==> src/rtl/pipe_ctrl_n.sv <==
// Pipeline control: merges stall requests and memwait into stall/bubble vectors, arbitrates redirects.
// Latency: stall/flush/redirect outputs are combinational; a redirect during a stall is held until release.
// Backpressure: a stall on stage k holds every stage upstream; memwait is bounded by a timeout mask.
module pipe_ctrl_n #(
  parameter int NSTAGES     = 5,
  parameter int ADDR_W      = 32,
  parameter int MEM_STAGE   = 3,
  parameter int FLUSH_DEPTH = 2,
  parameter int MAX_WAIT    = 15
) (
  input  logic               clk,
  input  logic               rst,
  input  logic [NSTAGES-1:0] stallreq_i,
  input  logic               memwait_i,
  input  logic               branch_flag_i,
  input  logic [ADDR_W-1:0]  branch_addr_i,
  input  logic               trap_i,
  input  logic [ADDR_W-1:0]  trap_addr_i,
  output logic               branch_flag_o,
  output logic [ADDR_W-1:0]  branch_addr_o,
  output logic [NSTAGES-1:0] stall_o,
  output logic [NSTAGES-1:0] flush_o,
  output logic               timeout_o,
  output logic [1:0]         state_o
);

  typedef enum logic [1:0] {
    RUN  = 2'd0,
    HOLD = 2'd1
  } state_t;

  state_t              state;
  state_t              state_nxt;
  logic [ADDR_W-1:0]   pend_addr;
  logic [ADDR_W-1:0]   pend_addr_nxt;
  logic [7:0]          wait_cnt;
  logic                mw_mask;

  logic                mw_act;
  logic                wait_last;
  logic [NSTAGES-1:0]  req;
  logic [NSTAGES-1:0]  stall;
  logic [NSTAGES-1:0]  bubble;
  logic [NSTAGES-1:0]  redir_mask;
  logic                stall_any;
  logic                redir_evt;
  logic [ADDR_W-1:0]   redir_tgt;
  logic                issue;
  logic [ADDR_W-1:0]   issue_addr;

  assign mw_act    = memwait_i & ~mw_mask;
  assign wait_last = (wait_cnt == 8'(MAX_WAIT - 1));
  assign req       = stallreq_i | ({{(NSTAGES-1){1'b0}}, mw_act} << MEM_STAGE);
  assign stall_any = stall[0];
  assign redir_evt = trap_i | branch_flag_i;
  assign redir_tgt = trap_i ? trap_addr_i : branch_addr_i;

  // Stall propagation: a stalled stage holds itself and every stage upstream of it.
  always_comb begin
    stall = '0;
    stall[NSTAGES-1] = req[NSTAGES-1];
    for (int k = NSTAGES - 2; k >= 0; k--) begin
      stall[k] = stall[k+1] | req[k];
    end
  end

  // Bubble into the first running stage below a stalled one; redirect flush mask for stages 1..FLUSH_DEPTH.
  always_comb begin
    bubble     = '0;
    redir_mask = '0;
    for (int k = 1; k < NSTAGES; k++) begin
      bubble[k] = stall[k-1] & ~stall[k];
      if (k <= FLUSH_DEPTH) redir_mask[k] = 1'b1;
    end
  end

  // Redirect FSM: issue immediately when the pipe moves, otherwise park the target in HOLD.
  always_comb begin
    state_nxt     = state;
    pend_addr_nxt = pend_addr;
    issue         = 1'b0;
    issue_addr    = '0;
    case (state)
      RUN: begin
        if (redir_evt) begin
          if (!stall_any) begin
            issue      = 1'b1;
            issue_addr = redir_tgt;
          end else begin
            state_nxt     = HOLD;
            pend_addr_nxt = redir_tgt;
          end
        end
      end
      HOLD: begin
        if (stall_any) begin
          // Branches seen while parked are wrong-path; only a trap replaces the target.
          if (trap_i) pend_addr_nxt = trap_addr_i;
        end else begin
          issue      = 1'b1;
          issue_addr = trap_i ? trap_addr_i : pend_addr;
          state_nxt  = RUN;
        end
      end
      default: state_nxt = RUN;
    endcase
  end

  // FSM state and parked redirect target.
  always_ff @(posedge clk or negedge rst) begin
    if (!rst) begin
      state     <= RUN;
      pend_addr <= '0;
    end else begin
      state     <= state_nxt;
      pend_addr <= pend_addr_nxt;
    end
  end

  // Memwait timeout: count unmasked wait cycles, mask memwait after MAX_WAIT until it drops.
  always_ff @(posedge clk or negedge rst) begin
    if (!rst) begin
      wait_cnt <= '0;
      mw_mask  <= 1'b0;
    end else if (!memwait_i) begin
      wait_cnt <= '0;
      mw_mask  <= 1'b0;
    end else if (!mw_mask) begin
      if (wait_last) begin
        wait_cnt <= '0;
        mw_mask  <= 1'b1;
      end else begin
        wait_cnt <= wait_cnt + 8'd1;
      end
    end
  end

  // Outputs are forced quiet while reset is held, whatever the request inputs do.
  always_comb begin
    branch_flag_o = rst & issue;
    branch_addr_o = (rst & issue) ? issue_addr : '0;
    stall_o       = rst ? stall : '0;
    flush_o       = rst ? (bubble | (issue ? redir_mask : '0)) : '0;
    timeout_o     = rst & mw_act & wait_last;
    state_o       = state;
  end

endmodule

==> config.mk <==
export PLATFORM = ihp-sg13g2
export DESIGN_NAME = pipe_ctrl_n
export DESIGN_NICKNAME = d
export VERILOG_FILES = /design/src/rtl/pipe_ctrl_n.sv
export SDC_FILE = /design/constraint.sdc
export NUM_CORES = 1
export LEC_CHECK = 0
export BUFFER_PORTS_ARGS = -buffer_cell sg13g2_buf_2
export CAP_MARGIN = 40
export CORE_MARGIN = 24
export CORE_UTILIZATION = 40
export DETAILED_ROUTE_END_ITERATION = 12
export PLACE_DENSITY_LB_ADDON = 0.15
export SYNTH_ARGS = -nofsm -noshare
export SYNTH_HDL_FRONTEND = slang
export SYNTH_SLANG_ARGS = --single-unit
==> constraint.sdc <==
create_clock -name clk -period 1.5 [get_ports clk]
set_clock_uncertainty 0.1 [all_clocks]
set_input_delay 0.075 -clock clk [delete_from_list [all_inputs] [get_ports clk]]
set_output_delay 0.075 -clock clk [all_outputs]
set_load 0.02 [all_outputs]
Word-level counts from Yosys, hierarchy flattened

Index checks and enable logic that the tools add are counted.

Register bits: 43
Input bits: 74
Output and inout bits: 46
Word-level logic and storage cells: 63

$add $sub $neg: 1
Equal/unequal tests: 7
Muxes and demuxes: 27
Bitwise logic cells: 20
Reductions and logical operators: 4

Operators by type and width:

| kind                                                                   | number |
|---|---|
| 32-bit 2-to-1 mux                                                      | 9 |
| 32-bit one-hot mux with 2 select lines                                 | 2 |
| 8-bit 2-to-1 mux                                                       | 3 |
| 5-bit 2-to-1 mux                                                       | 2 |
| 2-bit inequality test (second input constant)                          | 5 |
| 8-bit by 1-bit adder with 8-bit output (second input constant)         | 1 |
| 1-bit AND                                                              | 8 |
| 8-bit by 4-bit equality test with 1-bit output (second input constant) | 1 |
| 2-bit 2-to-1 mux                                                       | 3 |
| 1-bit 2-to-1 mux                                                       | 5 |
| 1-bit NOT                                                              | 5 |
| 1-bit OR                                                               | 5 |
| 5-bit by 3-bit OR with 5-bit output                                    | 1 |
| 5-bit by 4-bit OR with 5-bit output                                    | 1 |
| 2-bit one-hot mux with 2 select lines                                  | 1 |
| 4-bit AND reduction                                                    | 1 |
| 3-bit 2-to-1 mux                                                       | 1 |
| 3-bit AND reduction                                                    | 1 |
| 2-bit by 1-bit equality test with 1-bit output (second input constant) | 1 |
| 2-bit logical NOT                                                      | 1 |
| 1-bit one-hot mux with 2 select lines                                  | 1 |
| 2-bit nonzero test                                                     | 1 |

Longest topological paths before layout

Gate-level depths: netlist of the first run.

Depth after elaboration: 13
Gate-level depth with buffers: 6
Mapped depth without buffers: 4

Worst setup path before layout of the first run

No wires, ideal clock.

Kind: reg-to-output
Start: register mw_mask
End: output port branch_addr_o[10]
Arrival time: 1.047 ns
Required time: 1.325 ns
Setup slack: 0.278 ns
Cell stages (with the launch flop): 7
Buffers on the path: 2
Cells stage by stage: dfrbpq_1 > nor2b_1 > nor4_2 > nand3_1 > buf_1 > buf_2 > nor2_1

Longest elaborated chain between the ends: 12
Elaborated cells on any way between the ends: 16
Classes of those cells: mux (8); bitwise (8)

Ends and longest elaborated chain:

| what                                    | line   | source |
|---|---|---|
| start: declaration                      | 37     | `logic mw_mask;` |
| start signal: assignment                | 124    | `mw_mask <= 1'b0;` |
| start signal: assignment                | 127    | `mw_mask <= 1'b0;` |
| start signal: assignment                | 131    | `mw_mask <= 1'b1;` |
| 1-bit NOT (*)                           | 51     | `assign mw_act = memwait_i & ~mw_mask;` |
| 1-bit AND (*)                           | 51     |  |
| 5-bit by 4-bit OR with 5-bit output (*) | 53     | `assign req = stallreq_i \| ({{(NSTAGES-1){1'b0}}, mw_act} << MEM_STAGE);` |
| 1-bit OR (*) (4 in a row)               | 63     | `stall[k] = stall[k+1] \| req[k];` |
| 1-bit 2-to-1 mux                        | 86, 96 |  |
| 1-bit 2-to-1 mux                        | 85     | `if (redir_evt) begin` |
| 1-bit one-hot mux with 2 select lines   | 83     | `case (state)` |
| 1-bit AND                               | 141    | `branch_addr_o = (rst & issue) ? issue_addr : '0;` |
| 32-bit 2-to-1 mux (*)                   | 141    |  |
| end: declaration                        | 20     | `output logic [ADDR_W-1:0] branch_addr_o,` |

Every way passes the cells marked *; elsewhere a longest branch is shown, timed or not.

Worst setup path in the final report of the first run

Start: register state[0], in the netlist state_o[0]
End: output port branch_addr_o[26]

Longest elaborated chain between the ends: 4
Elaborated cells on any way between the ends: 6
Classes of those cells: eq/ne (1); mux (3); bitwise (1); reduce/logical (1)

Ends and longest elaborated chain:

| what                                                                                       | line | source |
|---|---|---|
| start: declaration                                                                         | 32   | `state_t state;` |
| start signal: assignment                                                                   | 115  | `state <= state_nxt;` |
| 2-bit by 1-bit equality test with 1-bit output / 2-bit logical NOT (equally long branches) | 83   |  |
| 1-bit one-hot mux with 2 select lines                                                      | 83   |  |
| 1-bit AND                                                                                  | 141  |  |
| 32-bit 2-to-1 mux (*)                                                                      | 141  |  |

Marks and branches as above.

==> results of run 1 <==
==> metrics by stage <==
step | hold slack [ns] | std cells | area, sq um | setup WS [ns]
3_3_place_gp | 0.171 | 469 | 6150 | 0.196
2_1_floorplan | 0.0567 | 332 | 4900 | 0.278
3_5_place_dp | 0.174 | 469 | 6150 | 0.166
5_1_grt | 0.00591 | 492 | 6450 | 0.00792
4_1_cts | 0.0124 | 487 | 6370 | 0.0181
6_report | 0.0291 | 492 | 6450 | 0.113
==> critical path: stages, from the launching register on <==
cell	delay, ns
dfrbpq_2	0.25
buf_8	0.12
buf_4	0.12
mux2_1	0.17
o21ai_1	0.16
nor2_1	0.06
buf_2	0.10
==> cell families after synthesis <==
kind of cell | after synthesis | synth area share [%]
AO/OA/AOI/OAI | 105 | 19.6
flip-flops | 42 | 42.0
other | 1 | 0.148
XOR/XNOR | 5 | 1.48
buffers and inverters | 38 | 5.45
AND/OR/NAND/NOR | 108 | 19.5
multiplexers | 32 | 11.9
==> per-layer routing <==
metal	track usage [%]	vias up	routed length, microns
Metal3	11.2	24	5780
Metal5	0	-	0
Metal1	-	1483	-
Metal4	0.0350	0	129
Metal2	16.4	1217	6950
==> state kept, by name (all words and copies together), names as in the netlist <==
signal,flops
pend_addr,32
wait_cnt,8
mw_mask,1
state_o,1
==> layout make-up <==
cell class                 count  share of cell area [%]
timing repair buffer         172                    24.5
sequential                    42                    31.9
clock buffer                   9                    2.02
multi-input combinational    250                    39.8
clock inverter                 6                   0.506
inverter                      11                   0.928
tie                            2                   0.225
==> worst paths after layout <==
kind | slack, ns | end
min | 0.03 | pend_addr[5]$_DFFE_PN0P_
min reg2reg | 0.20 | pend_addr[8]$_DFFE_PN0P_
min in group asynchronous | 0.35 | wait_cnt[5]$_DFFE_PN0P_
max | 0.11 | branch_addr_o[26]
max reg2reg | 0.24 | pend_addr[10]$_DFFE_PN0P_
max in group asynchronous | 0.44 | pend_addr[13]$_DFFE_PN0P_
==> layout by cell type (no fill, tap or decap) <==
cell,synthesis,routed
tielo,1,2
buf_2,6,122
or3_1,3,3
nor2_1,39,38
nor4_1,3,3
and4_1,1,1
nor3_1,4,4
xnor2_1,1,1
buf_1,21,39
dfrbpq_1,42,40
xor2_1,4,4
a221oi_1,1,1
and3_1,3,3
or2_1,1,1
dfrbpq_2,0,2
nand2b_1,33,33
nor2b_1,4,3
and2_1,4,4
o21ai_1,101,101
nor2_2,0,1
a21oi_1,3,3
buf_8,0,3
nand3b_1,1,1
nor4_2,1,1
nand3_1,6,6
dlygate4sd3_1,0,3
nand4_1,1,1
buf_4,0,14
nor2b_2,0,1
mux2_1,32,32
inv_1,11,17
nand2_1,4,4
==> power by group <==
part / switching, W / total [W] / internal [W]
clock: 0.000253 / 0.000486 / 0.000232
combinational: 0.000153 / 0.000333 / 0.000180
sequential: 0.0000390 / 0.00163 / 0.00159
total: 0.000445 / 0.00245 / 0.00200
==> repair_timing <==
action | 4_1_cts | 5_1_grt
endpoints found under the hold margin | 7 | 0
hold buffers | 3 | 0
pin swaps | 0 | 5
gates resized for setup | 3 | 10
setup buffers | 0 | 6
endpoints found under the setup margin | 23 | 29
==> summary.md, run 1 <==
| Metric | Value |
|---|---|
| Worst-path fanout max | 7 |
| Synth cell types | 26 |
| Kind of critical path | flip-flop to output pin |
| Routed Wire Length | around 13 mm |
| I/O pin total | 120 |
| Worst hold stages | 4 |
| Die height | ~160 microns |
| Crit end category | output pin |
| Pwr Density | about 380 nW/um^2 |
| Top-count cell post-synth | o21ai_1 |
| Rel. slew slack | a little over 90% |
| Vias in the first global route | approximately 3.0k |
| Max Slew Vio Count | 0 |
| Total core area | between 10000 and 15000 sq um |
| Cell accounting for the most synthesized area | dfrbpq_1 |
| GRT Residual Overflow | 0 |
| Multi-input gate area | approximately 2600 sq um |
| Worst EP required | 1.32 ns |
| Largest net degree at the start of global routing | 9 |
| Hold Crit Start | trap_addr_i[5] |
| Status | complete, no violations |
| Startpoint Class | flip-flop |
| Synth Register Bits | 42 |
| Die ar. | ~25000 sq um |
| Final Util | between 50 and 60% |
| H-tree levels | 3 |
| Max-fanout violation count | 0 |
| N_taps | 0 |
| Yosys warns | 1 |
| Initial core utilization | about two fifths |
| Mean post-synth cell area | between 10 and 15 sq um |
| Clock slew at reported path FFs | approximately 0.040 ns |
| Final ANT Viol Nets | 0 |
| Fin nets | between 500 and 600 |
| Worst min-delay path class | primary input to flip-flop |
| Mapped Cells | roughly 330 |
| GPL Wtd Cong | between 0.5 and 0.6 |
| Port bufs | around 120 |
| Reg2Reg Depth | 7 |
| Final setup fails | 0 |
| Area Growth Syn to Fin | 31.8% |
| Main area contributors after synthesis | dfrbpq_1, o21ai_1, mux2_1 |
| Power Total | between 0.002 and 0.0025 W |
| DRT Pass-1 Iters | 4 |
| Global router's overall resource usage | ~6.8% |
| Fin Setup TNS | 0 ns |
| Sequential fraction of the synthesis area | a little over two fifths |
| HPWL after detailed placement | approximately 11 mm |
| Wire per inst | 26.1 microns |
| Antenna cells | 0 |
| Clock tree sinks | between 40 and 50 |
| Clock Latency Late Sink | 0.23 ns |
| DR vias/cell | around 5.5 |
| Floorplan row count | 28 |
| Primary FF master, synth | dfrbpq_1 |
| Critical Path AT | 1.21 ns |
| 1st-iter DRT viols | ~190 |
| Share of the synthesized area in the top cell type | 42.0% |
| Cell at the root of the clock tree | buf_4 |
| Die W | around 160 microns |
| Register area | about 2000 sq um |
| First-pass GRT wire length | 19.5 mm |
| Crit. Startpoint | state_o[0]$_DFFE_PN0P_ |
| Top post-synthesis cells by count | o21ai_1, dfrbpq_1, nor2_1, nand2b_1, mux2_1 |
| Final hold violations | 0 |
| CTS tree | done |
| # fillers | roughly 670 |
| Final min period | 1.39 ns |
| Leakage power | around 370 nW |
| Initial antenna violation count | 0 |
| Layout cell share with drive strength beyond 1 | 29.3% |
| Clock Tree Buf Depth | 2 |
| Syn Std Cell Area | between 4000 and 5000 sq um |
| Reg2reg start | mw_mask$_DFF_PN0_ |
| RSZ-0062 raised after global routing | false |
| Max Clock Freq | approximately 720 MHz |
| DR DRC count | 0 |
| Worst VDD drop | between 0.004 and 0.005 V |
| Tcrit/Tclk final | between 90% and 100% |
| DR vias | between 2k and 3k |
| Max-cap violations | 0 |
| TritonCTS Buffers | 9 |
| Slew @ Worst Pin | ~0.23 ns |
Note: power is estimated with default switching activity, not from simulation.
==> run 2, diff against run 1 <==
PLACE_DENSITY = 0.67   (was not set)
PLACE_DENSITY_LB_ADDON = not set   (was 0.15)
==> summary.md, run 2 (synthesis gave the netlist of run 1 again) <==
| Metric | Value |
|---|---|
| Final min period | 1.42 ns (was 1.39 ns) |
| Worst EP required | 1.32 ns (about the same) |
| Die height | 159 microns (unchanged) |
| Final setup fails | 0 (unchanged) |
| Largest Register | pend_addr (unchanged) |
| Buffers & Inverters on Critical Path | 3 (unchanged) |
| Antenna cells | 0 (unchanged) |
| Global router's overall resource usage | 6.92% (was 6.79%) |
| I/O pin total | 120 (unchanged) |
| Clock Tree Buf Depth | 2 (unchanged) |
| Fin nets | 563 (was 562) |
| Reg2reg start | mw_mask$_DFF_PN0_ (unchanged) |
| Final Util | 56.0% (was 55.2%) |
| Wire per inst | 26.6 microns (was 26.1 microns) |
| Cell at the root of the clock tree | buf_4 (unchanged) |
| Tcrit/Tclk final | 94.4% (was 92.5%) |
| DR vias/cell | 5.58 (was 5.54) |
| Status | complete, no violations (unchanged) |
| DR DRC count | 0 (unchanged) |
| TritonCTS Buffers | 9 (unchanged) |
| Reg2Reg Depth | 7 (unchanged) |
| Port bufs | 117 (unchanged) |
| Crit end category | output pin (unchanged) |
| # fillers | 700 (was 668) |
| Dpl cells | 467 (was 469) |
| Max Clock Freq | 706 MHz (was 721 MHz) |
| Worst R2R End | pend_addr[19]$_DFFE_PN0P_ (was pend_addr[10]$_DFFE_PN0P_) |
| H-tree levels | 3 (unchanged) |
| Worst hold slack | 0.0253 ns (was 0.0291 ns) |
| Worst-path fanout max | 8 (was 7) |
| Worst hold stages | 4 (unchanged) |
| 1st-iter DRT viols | 168 (was 186) |
| Initial core utilization | 41.9% (unchanged) |
| RSZ-0062 raised after global routing | true (was false) |
| Kind of critical path | flip-flop to output pin (unchanged) |
| DR vias | 2753 (was 2724) |
| Total core area | 11700 sq um (unchanged) |
| First-pass GRT wire length | 20.1 mm (was 19.5 mm) |
| Area Growth Syn to Fin | 33.7% (was 31.8%) |
| Startpoint Class | flip-flop (unchanged) |
| Hold Path Sink | pend_addr[5]$_DFFE_PN0P_ (unchanged) |
| Pwr Density | 375 nW/um^2 (was 379 nW/um^2) |
| Place WS | 0.0817 ns (was 0.166 ns) |
| HPWL after detailed placement | 10.7 mm (was 10.6 mm) |
| Clock Latency Late Sink | 0.23 ns (about the same) |
| Critical Path AT | 1.24 ns (was 1.21 ns) |
| Worst path most repeated cell | buf_2 |
| Final ANT Viol Nets | 0 (unchanged) |
| CP max-delay cell | dfrbpq_1 (was dfrbpq_2) |
| Clock slew at reported path FFs | 0.05 ns (was 0.04 ns) |
| R2r setup slk | 0.15 ns (was 0.24 ns) |
| Top Registers | pend_addr: 32 flops, wait_cnt: 8 flops (unchanged) |
| Power Total | 0.00246 W (was 0.00245 W) |
| Max-fanout violation count | 0 (unchanged) |
| N_taps | 0 (unchanged) |
| Die ar. | 25200 sq um (unchanged) |
| Hold Crit Start | trap_addr_i[5] (unchanged) |
| Finished Layout Cells | 493 (was 492) |
| Die W | 159 microns (unchanged) |
| Floorplan row count | 28 (unchanged) |
| Routed Wire Length | 13.1 mm (was 12.9 mm) |
| Worst-path cell chain | buf_1 > nor3_1 > buf_2 > o21ai_1 > and3_1 > buf_2 (was buf_8 > buf_4 > mux2_1 > o21ai_1 > nor2_1 > buf_2) |
| Worst VDD drop | 0.00541 V (was 0.00400 V) |
| Leakage power | 354 nW (was 365 nW) |
| Clock tree sinks | 42 (unchanged) |
| Final worst slack | 0.0835 ns (was 0.113 ns) |
| Commonest non-fill, non-tap cell in the layout | buf_2 (unchanged) |
| Worst min-delay path class | primary input to flip-flop (unchanged) |
| DRT Pass-1 Iters | 4 (unchanged) |
| Vias in the first global route | 3005 (was 2962) |
| GPL Wtd Cong | 0.567 (was 0.539) |
| Largest net degree at the start of global routing | 9 (unchanged) |
| Max stage delay on crit path | 0.25 ns (about the same) |
| CP delay by family, top | buffers and inverters (unchanged) |
| CTS tree | done (unchanged) |
| Layout cell share with drive strength beyond 1 | 32.9% (was 29.3%) |
| Max reg flops | 32 (unchanged) |
| Final hold violations | 0 (unchanged) |
| GRT Residual Overflow | 0 (unchanged) |
| Most frequent cells in the layout | buf_2, o21ai_1, dfrbpq_1 (unchanged) |
| Slew @ Worst Pin | 0.249 ns (was 0.228 ns) |
| Max Slew Vio Count | 0 (unchanged) |
| Rel. slew slack | 90.1% (was 90.9%) |
| Max-cap violations | 0 (unchanged) |
| Initial antenna violation count | 0 (unchanged) |
## run 2: cell types whose count changed in the layout (fill, tap and decap cells not counted), sizes merged
| cell | delta |
|---|---|
| buf | +2 |
| dlygate4sd3 | -1 |
## run 2: cell type report
cell class	instances	area, sq um	share of cell area (%)
Clock buffer	9	131	2.00
Clock inverter	6	32.7	0.499
Inverter	11	59.9	0.915
Multi-Input combinational cell	250	2610	39.9
Sequential cell	42	2060	31.5
Tie cell	2	14.5	0.222
Timing Repair Buffer	173	1640	25.0
## run 2: power breakdown
group	internal [W]	switching, W
Sequential	0.00159	0.0000365
Combinational	0.000182	0.000159
Clock	0.000232	0.000259
Total	0.00200	0.000455
## run 2: worst max path at each step
stage	start	to	slack [ns]	cells past startpoint
6_report	state_o[0]$_DFFE_PN0P_	flush_o[2]	0.08	6
5_1_grt	mw_mask$_DFF_PN0_	branch_addr_o[9]	-0.02	6
4_1_cts	state_o[0]$_DFFE_PN0P_	branch_addr_o[14]	0.03	6
3_5_place_dp	mw_mask$_DFF_PN0_	branch_addr_o[2]	0.08	7
3_3_place_gp	mw_mask$_DFF_PN0_	branch_addr_o[28]	0.15	7
2_1_floorplan	mw_mask$_DFF_PN0_	branch_addr_o[10]	0.28	6
## run 2: metal layers
| layer | wire, microns | track usage (%) | share of wire, % |
|---|---|---|---|
| Metal4 | 164 | 0.245 | 1.3 |
| Metal5 | 0 | 0 | 0 |
| Metal3 | 5910 | 11.5 | 45 |
| Metal2 | 7040 | 16.5 | 54 |
## run 2: stage by stage
step | area [sq um] | setup TNS [ns]
final | 6540 | 0
after global routing | 6540 | -0.154
after floorplan | 4900 | 0
after CTS | 6330 | 0
after global placement | 6110 | 0
after detailed placement | 6110 | 0
## run 2: what timing repair did
action,in CTS,in global routing
setup endpoints to repair,33,31
setup buffers,1,8
pin swaps,1,8
endpoints found under the hold margin,4,0
gates resized for setup,3,32
hold buffers,2,0
## run 2: worst min-delay path: stages
cell,delay [ns]
buf_2,0.05
nand2b_1,0.07
o21ai_1,0.06
o21ai_1,0.06
==> run 3, diff against run 2 <==
clock period = 1.35 ns   (was 1.5 ns; I/O delays follow)
==> summary.md, run 3 (synthesis gave the netlist of run 1 again) <==
| Metric | Value |
|---|---|
| Max Clock Freq | between 700 and 800 MHz |
| Final ANT Viol Nets | 0 (unchanged) |
| Die W | 159 microns (unchanged) |
| Startpoint Class | flip-flop (unchanged) |
| Die ar. | 25200 sq um (unchanged) |
| GPL Wtd Cong | 0.571 (was 0.567) |
| DR vias/cell | 5.62 (was 5.58) |
| Multi-input gate area | 2640 sq um (was 2610 sq um) |
| Worst EP required | 1.18 ns (was 1.32 ns) |
| Kind of critical path | flip-flop to output pin (unchanged) |
| Register area | 2060 sq um (about the same) |
| Max-cap violations | 0 (unchanged) |
| Max reg flops | 32 (unchanged) |
| I/O pin total | 120 (unchanged) |
| Clock Latency Late Sink | 0.23 ns (about the same) |
| N_taps | 0 (unchanged) |
| Fin Setup TNS | 0 ns (unchanged) |
| DR DRC count | 0 (unchanged) |
| Layout cell share with drive strength beyond 1 | 33.2% (was 32.9%) |
| Max-fanout violation count | 0 (unchanged) |
| Rel. slew slack | 90.7% (was 90.1%) |
| Total core area | 11700 sq um (unchanged) |
| Wire per inst | 26.4 microns (was 26.6 microns) |
| Worst-path fanout max | 6 (was 8) |
| Fin nets | 585 (was 563) |
| Critical Path AT | 1.14 ns (was 1.24 ns) |
| 1st-iter DRT viols | 260 (was 168) |
| DRT Pass-1 Iters | 4 (unchanged) |
| HPWL after detailed placement | 10.9 mm (was 10.7 mm) |
| Final setup fails | 0 (unchanged) |
| Global router's overall resource usage | 7.00% (was 6.92%) |
| Worst VDD drop | 0.00406 V (was 0.00541 V) |
| Clock Tree Buf Depth | 2 (unchanged) |
| Routed Wire Length | 13.6 mm (was 13.1 mm) |
| Most frequent cells in the layout | buf_2, o21ai_1, buf_1 (was buf_2, o21ai_1, dfrbpq_1) |
| Tcrit/Tclk final | a little over nine tenths |
| GRT Residual Overflow | 0 (unchanged) |
| TritonCTS Buffers | 9 (unchanged) |
| H-tree levels | 3 (unchanged) |
| # fillers | 654 (was 700) |
| Area Growth Syn to Fin | 42.0% (was 33.7%) |
| Largest net degree at the start of global routing | 9 (unchanged) |
| RSZ-0062 raised after global routing | true (unchanged) |
| Initial core utilization | 41.9% (unchanged) |
| Floorplan row count | 28 (unchanged) |
| Clock tree sinks | 42 (unchanged) |
| Initial antenna violation count | 0 (unchanged) |
| Cell at the root of the clock tree | buf_4 (unchanged) |
| Clock slew at reported path FFs | 0.05 ns (about the same) |
| Antenna cells | 0 (unchanged) |
| Worst hold slack | 0.0311 ns (was 0.0253 ns) |
| Final Util | 59.5% (was 56.0%) |
| Final hold violations | 0 (unchanged) |
| Worst min-delay path class | primary input to flip-flop (unchanged) |
| DR vias | 2894 (was 2753) |
| Crit end category | output pin (unchanged) |
| Leakage power | 345 nW (was 354 nW) |
| Port bufs | 117 (unchanged) |
| First-pass GRT wire length | 20.2 mm (was 20.1 mm) |
| Pwr Density | 397 nW/um^2 (was 375 nW/um^2) |
| Max Slew Vio Count | 0 (unchanged) |
| Commonest non-fill, non-tap cell in the layout | buf_2 (unchanged) |
| Largest Register | pend_addr (unchanged) |
| Status | complete, no violations (unchanged) |
| Slew @ Worst Pin | 0.233 ns (was 0.249 ns) |
| Vias in the first global route | 2991 (was 3005) |
| CTS tree | done (unchanged) |
| Top Registers | pend_addr: 32 flops, wait_cnt: 8 flops (unchanged) |
| Final min period | about 1.3 ns |
| Die height | 159 microns (unchanged) |
run 3: cell types whose count changed in the layout (fill, tap and decap cells not counted), sizes merged:
cell,delta
dlygate4sd3,+1
buf,+21
run 3: report_power, final:
group / internal, W / switching, W
clock network: 0.000258 / 0.000290
logic: 0.000214 / 0.000187
registers: 0.00176 / 0.0000424
run 3: layout make-up:
type                            instances  area share, %
Multi-Input combinational cell        250           37.9
Sequential cell                        42           29.7
Timing Repair Buffer                  195           29.0
Clock buffer                            9           1.88
Inverter                               11          0.862
Clock inverter                          6          0.470
Tie cell                                2          0.209
run 3: what timing repair did:
action | in CTS | in global routing
setup buffers | 11 | 16
gates resized for setup | 8 | 51
endpoints found under the hold margin | 6 | 0
gates cloned | 0 | 0
hold buffers | 3 | 0
setup endpoints to repair | 32 | 61
pin swaps | 6 | 11
run 3: layer usage:
| layer | wire length (microns) | global-route usage (%) |
|---|---|---|
| Metal5 | 0 | 0 |
| Metal4 | 136 | 0 |
| Metal3 | 6110 | 11.8 |
| Metal2 | 7350 | 16.7 |
run 3: metrics by stage:
step / cells / setup WS (ns) / cell area [sq um] / total power (W)
after global routing: 515 / -0.0816 / 6950 / 0.00287
after CTS: 501 / 0.00301 / 6510 / 0.00274
after floorplan: 332 / 0.135 / 4900 / 0.00202
after global placement: 472 / 0.108 / 6180 / 0.00218
after detailed placement: 472 / 0.0655 / 6180 / 0.00219
final: 515 / 0.0376 / 6950 / 0.00276
run 3: final timing paths:
| check | start | end | slack [ns] | cells after the start |
|---|---|---|---|---|
| setup / recovery | mw_mask$_DFF_PN0_ | branch_addr_o[17] | 0.04 | 7 |
| hold / removal | trap_addr_i[7] | pend_addr[7]$_DFFE_PN0P_ | 0.03 | 4 |
| setup reg to reg | state_o[0]$_DFFE_PN0P_ | pend_addr[13]$_DFFE_PN0P_ | 0.09 | 9 |
| hold reg to reg | pend_addr[15]$_DFFE_PN0P_ | pend_addr[15]$_DFFE_PN0P_ | 0.20 | 2 |
| max in group asynchronous | rst | pend_addr[9]$_DFFE_PN0P_ | 0.32 | 4 |
| min in group asynchronous | rst | pend_addr[7]$_DFFE_PN0P_ | 0.33 | 2 |
run 3: worst max-delay path, stage by stage, from the launching register on:
cell      delay (ns)
dfrbpq_2        0.20
nor2b_2         0.04
nor4_2          0.12
nand3_1         0.14
buf_4           0.14
buf_1           0.09
nor2_1          0.07
buf_2           0.12
